`src/rtl/mul_stage_pkg.sv`:
```
// Shared types for the multiplier result stage: buffer states, the
// per-entry payload layout and the NZCV bit positions.
package mul_stage_pkg;

    // Widths of the payload fields; must match the top-level N and RD_W.
    localparam int unsigned RESULT_W = 32;
    localparam int unsigned RD_TAG_W = 4;

    // Bit positions inside a 4-bit {N,Z,C,V} flag vector.
    localparam int unsigned N_BIT = 3;
    localparam int unsigned Z_BIT = 2;
    localparam int unsigned C_BIT = 1;
    localparam int unsigned V_BIT = 0;

    typedef enum logic [1:0] {
        EMPTY = 2'd0,
        ONE   = 2'd1,
        TWO   = 2'd2
    } state_t;

    typedef struct packed {
        logic [RESULT_W-1:0] result;
        logic [RD_TAG_W-1:0] rd;
        logic [3:0]          nzcv;
        logic                set_flags;
    } mul_entry_t;

endpackage

```
`src/rtl/mul_skid_buffer.sv`:
```
// Generic 2-entry skid buffer over mul_entry_t. in_ready and out_valid are
// registered from the next state, so neither handshake side sees a
// combinational path from the other.
module mul_skid_buffer
    import mul_stage_pkg::*;
(
    input  logic       clk,
    input  logic       rst,
    input  logic       flush,
    input  logic       in_valid,
    output logic       in_ready,
    input  mul_entry_t in_data,
    output logic       out_valid,
    input  logic       out_ready,
    output mul_entry_t out_data
);

    state_t     state;
    state_t     state_next;
    mul_entry_t main_q;
    mul_entry_t skid_q;
    logic       accept;
    logic       consume;
    logic       load_main_in;
    logic       load_main_skid;
    logic       load_skid_in;

    assign accept   = in_valid && in_ready;
    assign consume  = out_valid && out_ready;
    assign out_data = main_q;

    // State register plus registered handshake outputs derived from next state.
    always_ff @(posedge clk) begin
        if (rst) begin
            state     <= EMPTY;
            in_ready  <= 1'b1;
            out_valid <= 1'b0;
        end else begin
            state     <= state_next;
            in_ready  <= (state_next != TWO);
            out_valid <= (state_next != EMPTY);
        end
    end

    // Next-state and payload-move decode; flush overrides everything and
    // suppresses loads so a same-cycle accept is dropped.
    always_comb begin
        state_next     = state;
        load_main_in   = 1'b0;
        load_main_skid = 1'b0;
        load_skid_in   = 1'b0;
        unique case (state)
            EMPTY: begin
                if (accept) begin
                    state_next   = ONE;
                    load_main_in = 1'b1;
                end
            end
            ONE: begin
                if (accept && !consume) begin
                    state_next   = TWO;
                    load_skid_in = 1'b1;
                end else if (accept && consume) begin
                    load_main_in = 1'b1;
                end else if (consume) begin
                    state_next = EMPTY;
                end
            end
            TWO: begin
                if (consume) begin
                    state_next     = ONE;
                    load_main_skid = 1'b1;
                end
            end
            default: state_next = EMPTY;
        endcase
        if (flush) begin
            state_next     = EMPTY;
            load_main_in   = 1'b0;
            load_main_skid = 1'b0;
            load_skid_in   = 1'b0;
        end
    end

    // Payload registers; they change only on an accept or a skid-to-main shift.
    always_ff @(posedge clk) begin
        if (rst) begin
            main_q <= '0;
            skid_q <= '0;
        end else begin
            if (load_main_in) begin
                main_q <= in_data;
            end else if (load_main_skid) begin
                main_q <= skid_q;
            end
            if (load_skid_in) begin
                skid_q <= in_data;
            end
        end
    end

endmodule

```
`src/rtl/mul_result_stage.sv`:
```
// Registered result stage behind the scalar multiplier: packs result, tag and
// flags into the skid buffer and owns the architectural NZCV register.
// Optional feature macro: MUL_STICKY_OVF_EN (sticky status V, clr_sticky).
module mul_result_stage
    import mul_stage_pkg::*;
#(
    parameter int unsigned N    = 32,
    parameter int unsigned RD_W = 4
) (
    input  logic            clk,
    input  logic            rst,
    input  logic            in_valid,
    output logic            in_ready,
    input  logic [N-1:0]    in_result,
    input  logic            in_z,
    input  logic            in_n,
    input  logic            in_c,
    input  logic            in_v,
    input  logic [RD_W-1:0] in_rd,
    input  logic            in_set_flags,
    input  logic            flush,
    input  logic            clr_sticky,
    output logic            out_valid,
    input  logic            out_ready,
    output logic [N-1:0]    out_result,
    output logic [RD_W-1:0] out_rd,
    output logic [3:0]      out_nzcv,
    output logic            out_set_flags,
    output logic [3:0]      status_nzcv
);

    mul_entry_t in_entry;
    mul_entry_t head;
    logic       consume;
    logic [3:0] status_next;

    assign in_entry.result    = in_result;
    assign in_entry.rd        = in_rd;
    assign in_entry.nzcv      = {in_n, in_z, in_c, in_v};
    assign in_entry.set_flags = in_set_flags;

    mul_skid_buffer u_buf (
        .clk       (clk),
        .rst       (rst),
        .flush     (flush),
        .in_valid  (in_valid),
        .in_ready  (in_ready),
        .in_data   (in_entry),
        .out_valid (out_valid),
        .out_ready (out_ready),
        .out_data  (head)
    );

    assign out_result    = head.result;
    assign out_rd        = head.rd;
    assign out_nzcv      = head.nzcv;
    assign out_set_flags = head.set_flags;

    // A consume completes even during flush, so its flag update still lands.
    assign consume = out_valid && out_ready;

    // Next architectural flags from the head entry being consumed.
    always_comb begin
        status_next = status_nzcv;
        if (consume && head.set_flags) begin
            status_next = head.nzcv;
        end
`ifdef MUL_STICKY_OVF_EN
        if (consume && head.set_flags) begin
            status_next[V_BIT] = status_nzcv[V_BIT] | head.nzcv[V_BIT];
        end
        if (clr_sticky) begin
            status_next[V_BIT] = 1'b0;
        end
`endif
    end

`ifndef MUL_STICKY_OVF_EN
    logic unused_clr_sticky;
    assign unused_clr_sticky = clr_sticky;
`endif

    // Architectural NZCV register.
    always_ff @(posedge clk) begin
        if (rst) begin
            status_nzcv <= '0;
        end else begin
            status_nzcv <= status_next;
        end
    end

endmodule

```
`config.mk`:
```
export PLATFORM = ihp-sg13g2
export DESIGN_NAME = mul_result_stage
export DESIGN_NICKNAME = d
export VERILOG_FILES = /design/src/rtl/mul_stage_pkg.sv /design/src/rtl/mul_skid_buffer.sv /design/src/rtl/mul_result_stage.sv
export SDC_FILE = /design/constraint.sdc
export NUM_CORES = 1
export LEC_CHECK = 0
export BUFFER_PORTS_ARGS = -buffer_cell sg13g2_buf_1
export CAP_MARGIN = 15
export CORE_MARGIN = 22
export CORE_UTILIZATION = 56
export CTS_BUF_LIST = sg13g2_buf_2 sg13g2_buf_4 sg13g2_buf_8
export DETAILED_ROUTE_END_ITERATION = 10
export HOLD_SLACK_MARGIN = 0.15
export PLACE_DENSITY = 0.85
export REMOVE_ABC_BUFFERS = 1
export SLEW_MARGIN = 40
export SYNTH_ARGS = -nofsm -noshare
export SYNTH_HDL_FRONTEND = slang
export SYNTH_SLANG_ARGS = --single-unit
```
`constraint.sdc`:
```
create_clock -name clk -period 1.3 [get_ports clk]
set_input_delay 0.26 -clock clk [delete_from_list [all_inputs] [get_ports clk]]
set_output_delay 0.26 -clock clk [all_outputs]
set_load 0.005 [all_outputs]
```
### Word level (Yosys, flattened, before mapping)

Cells that the tools add are included.

| operators by class | value |
|---|---|
| equality and inequality tests | 3 |
| muxes and demuxes | 20 |
| reductions and logical operators | 9 |

Operators with widths:

| kind | number |
|---|---|
| $mux W41 | 2 |
| $mux W2 | 6 |
| $mux W1 | 10 |
| $pmux W2 S3 | 1 |
| $logic_and A1 B1 Y1 | 5 |
| $reduce_bool A2 Y1 | 2 |
| $eq A2 B1 Y1 const B | 1 |
| $eq A2 B2 Y1 const B | 1 |
| $logic_not A2 Y1 | 1 |
| $ne A2 B2 Y1 const B | 1 |
| $pmux W1 S2 | 1 |
| $logic_not A1 Y1 | 1 |

| word-level totals | value |
|---|---|
| flip-flop bits (word level) | 90 |
| input bits | 47 |
| output and inout port bits | 47 |
| logic and storage cells | 44 |

### Longest topological paths before layout

Gate-level depths: netlist (run 1).

| depth | value |
|---|---|
| depth in word-level cells | 7 |
| mapped depth | 7 |
| gate-level depth less buffers | 5 |

### Modules after synthesis

From an unflattened synthesis (run 1), not the netlist that was laid out.

| unflattened totals | value |
|---|---|
| cells, all modules | 451 |
| area total of the unflattened synthesis | 7,921.6 sq um |

By module, submodules not included:

| module | times used | cells an instance | area an instance (sq um) |
|---|---|---|---|
| mul_skid_buffer | 1 | 433 | 7,564.1 |
| mul_result_stage | 1 | 18 | 357.4 |

### Worst setup path before layout (run 1)

Ideal clock, no wire load.

| timing path | value |
|---|---|
| path type | input port to flip-flop |
| start point | input port in_valid |
| end point | register u_buf.main_q, in the netlist u_buf.out_data[11] |
| library setup time | 0.138 ns |
| data arrival time | 0.964 ns |
| path slack | 0.198 ns |
| stages on the path | 7 |
| path buffers | 2 |
| cells stage by stage | nand3b_1 -> a21oi_2 -> and2_1 -> buf_8 -> buf_8 -> a21oi_1 -> a221oi_1 |

| between the ends | value |
|---|---|
| cells in the longest elaborated chain, start to end | 7 |

RTL lines:

| what | RTL line | source |
|---|---|---|
| start, declared | mul_result_stage.sv:12 | `input logic in_valid,` |
| $logic_and A1 B1 Y1 * | mul_skid_buffer.sv:28 | `assign accept = in_valid && in_ready;` |
| $logic_and A1 B1 Y1 | mul_skid_buffer.sv:63 | `end else if (accept && consume) begin` |
| $mux W1 | mul_skid_buffer.sv:63 |  |
| $mux W1 | mul_skid_buffer.sv:60 | `if (accept && !consume) begin` |
| $pmux W1 S2 * | mul_skid_buffer.sv:52 | `unique case (state)` |
| $mux W1 * | mul_skid_buffer.sv:77 | `if (flush) begin` |
| $mux W41 or $reduce_bool A2 Y1 (tied branches) | - |  |
| end signal, assigned | mul_skid_buffer.sv:92 | `main_q <= in_data;` |
| end signal, assigned | mul_skid_buffer.sv:94 | `main_q <= skid_q;` |
| end, declared | mul_skid_buffer.sv:20 | `mul_entry_t main_q;` |

Every way passes the cells marked *; elsewhere a longest branch is shown, timed or not.
A chain may end at the register's enable or synchronous reset.

### Final worst setup path (run 1)

| timing path | value |
|---|---|
| start point | register u_buf.in_ready |
| end point | register u_buf.main_q, in the netlist u_buf.out_data[24] |

| between the ends | value |
|---|---|
| cells in the longest elaborated chain, start to end | 7 |

RTL lines:

| what | RTL line | source |
|---|---|---|
| start, declared | mul_skid_buffer.sv:11 | `output logic in_ready,` |
| start signal, assigned | mul_skid_buffer.sv:40 | `in_ready <= (state_next != TWO);` |
| $logic_and A1 B1 Y1 * | mul_skid_buffer.sv:28 |  |
| $logic_and A1 B1 Y1 | mul_skid_buffer.sv:63 |  |
| $mux W1 | mul_skid_buffer.sv:63 |  |
| $mux W1 | mul_skid_buffer.sv:60 |  |
| $pmux W1 S2 * | mul_skid_buffer.sv:52 |  |
| $mux W1 * | mul_skid_buffer.sv:77 |  |
| $mux W41 or $reduce_bool A2 Y1 (tied branches) | - |  |

Marked as above.

==> flow_metrics.tcl, run 1 <==
set metrics [dict create \
    cts_tree "done" \
    p_leak_nw 239 \
    cts_buffer_depth 2 \
    ios 94 \
    hold_start "out_ready" \
    fp.dieW_um 161 \
    core_area_sq_mm 0.0132 \
    ys_ff_latch 90 \
    cts_root_buffer "buf_4" \
    numCtsBuffers 17 \
    metal3_length_mm 7.16 \
    yosys.area.top_type "dfrbpq_1" \
    tightestPinTransition_ns 0.217 \
    drv_fanout 1 \
    reg2reg_depth 7 \
    max_slew_margin 0.913 \
    wl_metal4_um 749 \
    first_global_vias 4181 \
    via_per_inst 5.45 \
    setup_ws_ns 0.0681 \
    synth_compound_area_frac 0.185 \
    start_kind "flip-flop" \
    crit_start "u_buf.in_ready" \
    synth.area.mux_share 0 \
    gr-usage-all-layers 0.0908 \
    path_class "reg -> reg" \
    setup_viol 0 \
    synth-simple-area-share 0.159 \
    arrival_ns 1.39 \
    syn2layout_area_growth_pct 37.3 \
    synth_comb_area_leader "compound AO/OA/AOI/OAI gates" \
    numPortBuffers 92 \
    ys_top_cells_by_area "dfrbpq_1, nand2_1, a21oi_1" \
    ctsHtreeMaxLevel 4 \
    power_mw 6.06 \
    die_h_um 161 \
    grt_pass1_wl_mm 27.2 \
    drt-initial-drc-count 191 \
    floorplan.die_area_sq_mm 0.0258 \
    regToRegSetupSlack_ns 0.07 \
    min_path_type "in -> reg" \
    maxSlewViolCount 0 \
    dp_hpwl_mm 12.6 \
    fin_skew_ns 0.00619 \
    yosys_warnings 1 \
    synth_cell_types 26 \
    status "finished, violations left" \
    antennaDiodeCount 0 \
    yosys-top-cells-count "nand2_1, dfrbpq_1, a21oi_1" \
    yosysMostFrequentCell "nand2_1" \
    avgSynthCellArea_sq_um 16.8 \
    synth_top_area_frac 0.578 \
    vias 4017 \
    whs_path_depth 3 \
    drive_gt1_frac 0.0760 \
    routed_wl_mm 16.8 \
    r2r_start "u_buf.in_ready" \
    n_fill_cell 513 \
    hold_violations 0 \
    placed_area_sq_mm 0.00932 \
    row_count 30 \
    insertion_delay_ns 0.34 \
    synth-xor-area-share 0.00190 \
    drc_errors 0 \
    fin_crit_ns 1.23 \
    required_ns 1.46 \
    wl_per_cell_um 22.8 \
    n_tap_cell 0 \
    synth.cell_area_sq_mm 0.00763 \
    max_freq_ghz 0.812 \
    dpl.cell_count 669 \
    pre_cts_ws_ns -0.118 \
    yosysSeqAreaShare 0.578 \
    initial_core_util 0.579 \
    grt_max_degree 17 \
    nets 780 \
    final_area_sq_mm 0.0105 \
    layout_worst_path_cycle_share 0.948 \
    end_kind "flip-flop" \
    finalWeightedCongestion 0.532 \
    antenna_found_initial 0 \
    drv_cap 0 \
    clock_sinks 90 \
    ir_drop_v 0.0118 \
    ant_nets 0 \
    synth_flop_cell "dfrbpq_1" \
    fin_cells 737 \
    metal2_length_mm 8.93 \
    violations "fanout limit" \
    worst_r2r_endpoint "u_buf.out_data[24]" \
    drt_pass1_iterations 4 \
    syn_inst 453 \
    fin_tns_setup_ns 0 \
    power_density_mw_per_mm2 579 \
    overflow 0 \
    hold_end "u_buf.state[1]" \
    clk_pin_slew_worst_paths_ns 0.04 \
    cp_max_fo 8 \
]
-- registers in the layout (all words and copies together) (netlist names) --
register	count
u_buf.out_data	41
u_buf.state	2
u_buf.in_ready	1
u_buf.out_valid	1
u_buf.skid_q	41
status_nzcv	4
-- critical path: stages (launching register included) --
cell	delay (ns)
dfrbpq_1	0.19
nand3b_1	0.11
a21oi_2	0.12
buf_2	0.12
a21oi_2	0.08
buf_8	0.11
buf_4	0.09
a221oi_1	0.23
-- worst max-delay path by stage --
| stage | depth (start not counted) | slack [ns] | end |
|---|---|---|---|
| 3_5_place_dp | 10 | -0.12 | u_buf.out_data[22] |
| 5_1_grt | 9 | -0.02 | u_buf.out_data[22] |
| 3_3_place_gp | 8 | 0.02 | u_buf.out_data[19] |
| 4_1_cts | 8 | 0.01 | u_buf.out_data[32] |
| 2_1_floorplan | 5 | -0.54 | u_buf.skid_q[0] |
| 6_report | 7 | 0.07 | u_buf.out_data[24] |
-- cell families after synthesis --
kind of cell | count (synthesis)
and+or+nand+nor | 157
other | 1
buffers and inverters | 75
AOI/OAI and AO/OA | 129
xor gates and xnor gates | 1
DFF | 90
-- layout make-up --
cell class,instances,area [sq um],share of cell area
Sequential cell,90,4410,0.421
Tie cell,90,653,0.0624
Clock buffer,17,392,0.0374
Multi-Input combinational cell,287,2640,0.252
Timing Repair Buffer,207,2130,0.203
Inverter,40,218,0.0208
Clock inverter,6,32.7,0.00312
-- metrics by stage --
stage          utilization  hold slack [ns]
2_1_floorplan            -            0.271
3_3_place_gp         0.706            0.282
3_5_place_dp         0.708            0.291
4_1_cts              0.791            0.205
5_1_grt              0.795            0.223
6_report             0.795            0.212
-- placed cells by master (no fill, tap or decap), types with 2 or more instances in the layout --
cell type / synthesis / layout
a21oi_1: 84 / 84
a21oi_2: 2 / 2
a221oi_1: 41 / 41
and2_1: 2 / 2
buf_1: 26 / 132
buf_2: 0 / 15
buf_4: 5 / 10
buf_8: 4 / 26
dfrbpq_1: 90 / 90
dlygate4sd3_1: 0 / 41
inv_1: 40 / 46
nand2_1: 128 / 128
nand3_1: 4 / 4
nor2_1: 4 / 4
nor2b_1: 5 / 5
nor3_1: 5 / 5
or2_1: 2 / 2
tiehi: 1 / 90
-- layer usage --
| layer | GRT usage | part of all wire |
|---|---|---|
| Metal5 | 0 | 0 |
| Metal4 | 0.00353 | 0.044 |
| Metal3 | 0.136 | 0.43 |
| Metal2 | 0.236 | 0.53 |
-- report_power, final --
group / internal (mW) / total [mW] / switching (mW)
combinational: 0.244 / 0.510 / 0.266
sequential: 3.87 / 3.91 / 0.0375
clock: 0.942 / 1.65 / 0.703
-- repair_timing --
item,4_1_cts,5_1_grt
gates resized for setup,0,7
hold buffers,41,0
setup buffers,1,3
pin swaps,0,6
endpoints found under the setup margin,3,13
endpoints found under the hold margin,55,0
(Power assumes the default switching activity.)
==> run 2: changes to the inputs <==
--- a/config.mk
+++ b/config.mk
@@ -12,7 +12,6 @@
 export CTS_BUF_LIST = sg13g2_buf_2 sg13g2_buf_4 sg13g2_buf_8
 export DETAILED_ROUTE_END_ITERATION = 10
-export HOLD_SLACK_MARGIN = 0.15
+export HOLD_SLACK_MARGIN = 0.05
 export PLACE_DENSITY = 0.85
-export REMOVE_ABC_BUFFERS = 1
 export SLEW_MARGIN = 40
 export SYNTH_ARGS = -nofsm -noshare
==> constraint.sdc (replaced) <==
create_clock -name clk -period 1.3 [get_ports clk]
set_input_delay 0.195 -clock clk [delete_from_list [all_inputs] [get_ports clk]]
set_output_delay 0.195 -clock clk [all_outputs]
set_load 0.005 [all_outputs]
==> run 2 against run 1 <==
Compared with the run above: the flow still finishes with violations (fanout limit); critical path depth unchanged; first-iteration DRC count increased by 97%; via count decreased by 1.4%; power decreased by 1.7%; global-route usage decreased by 0.43 points; core utilization decreased by 3.5 points; largest power group unchanged.
==> flow_metrics.tcl, run 2 (synthesis gave the netlist of run 1 again) <==
set metrics [dict create \
    numCtsBuffers 17 \
    switching_power_uw 952 \
    ant_nets 0 \
    grt_pass1_wl_mm 25.7 \
    layout_worst_path_cycle_share 0.937 \
    final_area_sq_mm 0.0100 \
    required_ns 1.49 \
    drt-initial-drc-count 376 \
    metal2_length_mm 9.05 \
    fin_crit_ns 1.22 \
    placed_area_sq_mm 0.00917 \
    wl_metal4_um 602 \
    fp.dieW_um 161 \
    tightestPinTransition_ns 0.188 \
    cts_root_buffer "buf_4" \
    numPortBuffers 92 \
    maxSlewViolCount 0 \
    slowest_delay_ns 0.21 \
    max_slew_margin 0.925 \
    min_path_type "in -> reg" \
    max_freq_ghz 0.821 \
    setup_viol 0 \
    cp_max_fo 7 \
    power_mw 5.96 \
    metal3_length_mm 6.42 \
    routed_wl_mm 16.1 \
    seqPwrFrac 0.656 \
    clock_power_share 0.269 \
    reg2reg_depth 7 \
    swShare 0.160 \
    wl_per_cell_um 22.5 \
    dp_hpwl_mm 12.4 \
    antennaDiodeCount 0 \
    drv_fanout 1 \
    antenna_found_initial 0 \
    grt_max_degree 17 \
    hold_violations 0 \
    via_per_inst 5.54 \
    ctsHtreeMaxLevel 4 \
    drc_errors 0 \
    die_h_um 161 \
    core_area_sq_mm 0.0132 \
    clock_sinks 90 \
    ir_drop_v 0.0105 \
    vias 3959 \
    syn2layout_area_growth_pct 31.3 \
    floorplan.die_area_sq_mm 0.0258 \
    p_comb_frac 0.075 \
    status "finished, violations left" \
    cts_buffer_depth 2 \
    clk_pin_slew_worst_paths_ns 0.03 \
    n_tap_cell 0 \
    path_class "reg -> reg" \
    drive_gt1_frac 0.0658 \
    finalWeightedCongestion 0.517 \
    p_leak_nw 257 \
    ios 94 \
    nets 757 \
    whs_ns 0.0567 \
    rsz0062_at_grt "no" \
    drt_pass1_iterations 5 \
    gr-usage-all-layers 0.0864 \
    layout_commonest_cell "buf_1" \
    p_int_mw 5.01 \
    fin_skew_ns 0.00301 \
    drv_cap 0 \
    initial_core_util 0.579 \
    post-route-util 0.760 \
    start_kind "flip-flop" \
    insertion_delay_ns 0.33 \
    overflow 0 \
    cts_tree "done" \
    power_density_mw_per_mm2 595 \
    crit_path_cell_trace "nand2_2, a21oi_2, and2_2, buf_8, buf_1, a21oi_1, a221oi_1" \
    row_count 30 \
    violations "fanout limit" \
    end_kind "flip-flop" \
    final_cell_mix "buf_1, nand2_1, tiehi, dfrbpq_1, a21oi_1" \
    whs_path_depth 3 \
    arrival_ns 1.41 \
    cp_slowest_cell "dfrbpq_1" \
    first_global_vias 3984 \
]
==> run 2: cell types whose count changed in the layout (fill, tap and decap cells not counted), sizes merged <==
cell | before | now
buf | 183 | 178
dlygate4sd3 | 41 | 23
==> run 2: per-layer routing <==
metal   vias to the layer above  GRT usage  share of wire
Metal3                      127      0.119           0.40
Metal1                     2041          -              -
Metal2                     1789      0.241           0.56
Metal4                        2   0.000529          0.037
Metal5                        -          0         0.0011
==> run 2: worst max-delay path, delay by kind of cell (launching register included) <==
| family | cells | cell delay, ns |
|---|---|---|
| AOI/OAI and AO/OA | 3 | 0.39 |
| buffers and inverters | 2 | 0.21 |
| DFF | 1 | 0.21 |
| and+or+nand+nor | 2 | 0.26 |
==> run 2: cell type report <==
class,instances,area [sq um]
flip-flops and latches,90,4410
fillers,560,3160
multi-input cells,287,2650
repair buffers,184,1660
tie cells,90,653
clock buffers,17,392
inverters,40,218
clock inverters,6,32.7
==> run 2: power by group through the flow <==
| stage | Sequential (mW) | Combinational (mW) | Clock (mW) |
|---|---|---|---|
| 2_1_floorplan | 3.94 | 0.216 | 0 |
| 3_3_place_gp | 3.94 | 0.376 | 0 |
| 3_5_place_dp | 3.95 | 0.390 | 0 |
| 4_1_cts | 3.91 | 0.432 | 1.64 |
| 5_1_grt | 3.91 | 0.503 | 1.73 |
| 6_report | 3.91 | 0.449 | 1.60 |
==> run 2: path summary, 6_finish.rpt <==
path	end	startpoint	slack, ns
worst max-delay path	u_buf.out_data[14]	u_buf.out_valid	0.08
worst min-delay path	u_buf.skid_q[37]	in_result[28]	0.06
worst max register to register	u_buf.out_data[14]	u_buf.out_valid	0.08
worst min register to register	status_nzcv[0]	status_nzcv[0]	0.30
==> run 2: timing repair <==
item	in CTS	in global routing
hold endpoints to repair	21	3
setup endpoints to repair	4	24
pin swaps	0	2
setup buffers	1	1
resized for setup	1	9
hold buffers	20	3
==> run 2: per-stage QoR <==
step | std cells | setup TNS [ns] | worst slack [ns]
3_5_place_dp | 666 | -0.271 | -0.0766
5_1_grt | 714 | 0 | 0.0119
3_3_place_gp | 666 | 0 | 0.0393
4_1_cts | 710 | 0 | 0.0173
6_report | 714 | 0 | 0.0814
2_1_floorplan | 542 | 0 | 0.224
==> run 3: changes to the inputs <==
- MAX_ROUTING_LAYER: default -> Metal4
==> run 3 against run 2 <==
Compared with the run above: the flow still finishes with violations (fanout limit); power is essentially flat; core utilization unchanged; clock-buffer cell count is the same; clock power is essentially flat; flip-flop and latch count unchanged; sequential share of layout area unchanged; cell count is the same; largest cell class unchanged.
==> flow_metrics.tcl, run 3 (synthesis gave the netlist of run 1 again) <==
set metrics [dict create \
    status "finished, violations left" \
    finalWeightedCongestion 0.639 \
    path_class "reg -> reg" \
    cts_buffer_depth 2 \
    rsz0062_at_grt "no" \
    grt_use_metal3 0.119 \
    drt_pass1_iterations 4 \
    gr-usage-all-layers 0.120 \
    ctsHtreeMaxLevel 4 \
    arrival_ns 1.41 \
    vias 3903 \
    tightestPinTransition_ns 0.188 \
    start_kind "flip-flop" \
    n_tap_cell 0 \
    antennaDiodeCount 0 \
    fp.dieW_um 161 \
    wl_per_cell_um 22.5 \
    fin_cells 714 \
    cp_max_fo 7 \
    max_freq_ghz 0.819 \
    pre_cts_ws_ns -0.0766 \
    maxSlewViolCount 0 \
    power_density_mw_per_mm2 595 \
    min_path_type "in -> reg" \
    numPortBuffers 92 \
    hold_end "u_buf.skid_q[37]" \
    drv_fanout 1 \
    end_kind "flip-flop" \
    syn2layout_area_growth_pct 31.3 \
    floorplan.die_area_sq_mm 0.0258 \
    p_leak_nw 257 \
    hold_start "in_result[28]" \
    ir_drop_v 0.0105 \
    clock_sinks 90 \
    setup_ws_ns 0.0790 \
    dp_hpwl_mm 12.4 \
    setup_viol 0 \
    use_metal2 0.241 \
    reg2reg_depth 7 \
    routed_wl_mm 16.1 \
    nets 757 \
    cts_tree "done" \
    cts_root_buffer "buf_4" \
    antenna_found_initial 0 \
    drive_gt1_frac 0.0658 \
    row_count 30 \
    drv_cap 0 \
    violations "fanout limit" \
    hold_violations 0 \
    power_mw 5.96 \
    whs_path_depth 3 \
    worst_r2r_endpoint "u_buf.out_data[14]" \
    busiest_layer "Metal2" \
    dpl.cell_count 666 \
    core_area_sq_mm 0.0132 \
    regToRegSetupSlack_ns 0.08 \
    layout_worst_path_cycle_share 0.939 \
    initial_core_util 0.579 \
    r2r_start "u_buf.out_valid" \
    clk_pin_slew_worst_paths_ns 0.03 \
    fin_crit_ns 1.22 \
    first_global_vias 3990 \
    required_ns 1.49 \
    die_h_um 161 \
    via_per_inst 5.47 \
    whs_ns 0.0581 \
    grt_pass1_wl_mm 25.8 \
    gr-usage-metal4 0.000529 \
    layout_commonest_cell "buf_1" \
    overflow 0 \
    final_cell_mix "buf_1, nand2_1, tiehi, dfrbpq_1, a21oi_1" \
    insertion_delay_ns 0.33 \
    fin_skew_ns 0.00298 \
    ant_nets 0 \
    numCtsBuffers 17 \
    drc_errors 0 \
    drt-initial-drc-count 319 \
    ios 94 \
    grt_max_degree 17 \
    max_slew_margin 0.925 \
]
-- run 3: cell counts in the layout (fill, tap and decap cells not counted) --
Identical to the previous run, type by type.
-- run 3: critical path: stages, from the launching register on --
cell	delay [ns]
dfrbpq_1	0.21
nand2_2	0.11
a21oi_2	0.13
and2_2	0.15
buf_8	0.09
buf_1	0.12
a21oi_1	0.11
a221oi_1	0.15
-- run 3: worst max path at each step --
stage | from | endpoint | slack [ns] | cells after the start
3_5_place_dp | out_ready | u_buf.out_data[27] | -0.08 | 8
3_3_place_gp | out_ready | u_buf.out_data[26] | 0.04 | 8
4_1_cts | u_buf.state[1] | u_buf.out_data[27] | 0.02 | 7
2_1_floorplan | u_buf.state[1] | u_buf.out_data[11] | 0.22 | 7
5_1_grt | u_buf.out_valid | u_buf.out_data[27] | 0.01 | 8
6_report | u_buf.out_valid | u_buf.out_data[14] | 0.08 | 7
-- run 3: through the flow --
| step | utilization | cell area (sq um) | setup TNS, ns |
|---|---|---|---|
| after floorplan | - | 8270 | 0 |
| after global placement | 0.696 | 9170 | 0 |
| after detailed placement | 0.696 | 9170 | -0.271 |
| after CTS | 0.754 | 9930 | 0 |
| after global routing | 0.760 | 10000 | 0 |
| final | 0.760 | 10000 | 0 |
-- run 3: metal layers --
layer	part of all wire	vias to the layer above	routed length, um
Metal4	0.040	0	637
Metal2	0.56	1741	9050
Metal3	0.40	118	6390
Metal1	-	2044	-
Metal5	0	-	0
-- run 3: timing repair --
item,4_1_cts,5_1_grt
setup buffers,1,1
pin swaps,0,2
gates resized for setup,1,9
endpoints found under the setup margin,4,23
hold buffers,20,3
endpoints found under the hold margin,21,3
-- run 3: cell type report --
class	instances	area [sq um]
Multi-Input combinational cell	287	2650
Sequential cell	90	4410
Inverter	40	218
Tie cell	90	653
Timing Repair Buffer	184	1660
Fill cell	560	3160
Clock inverter	6	32.7
Clock buffer	17	392
-- run 3: where the power goes --
group | switching [mW] | total [mW] | internal, mW
clock | 0.663 | 1.60 | 0.941
sequential | 0.0346 | 3.91 | 3.87
combinational | 0.254 | 0.449 | 0.194
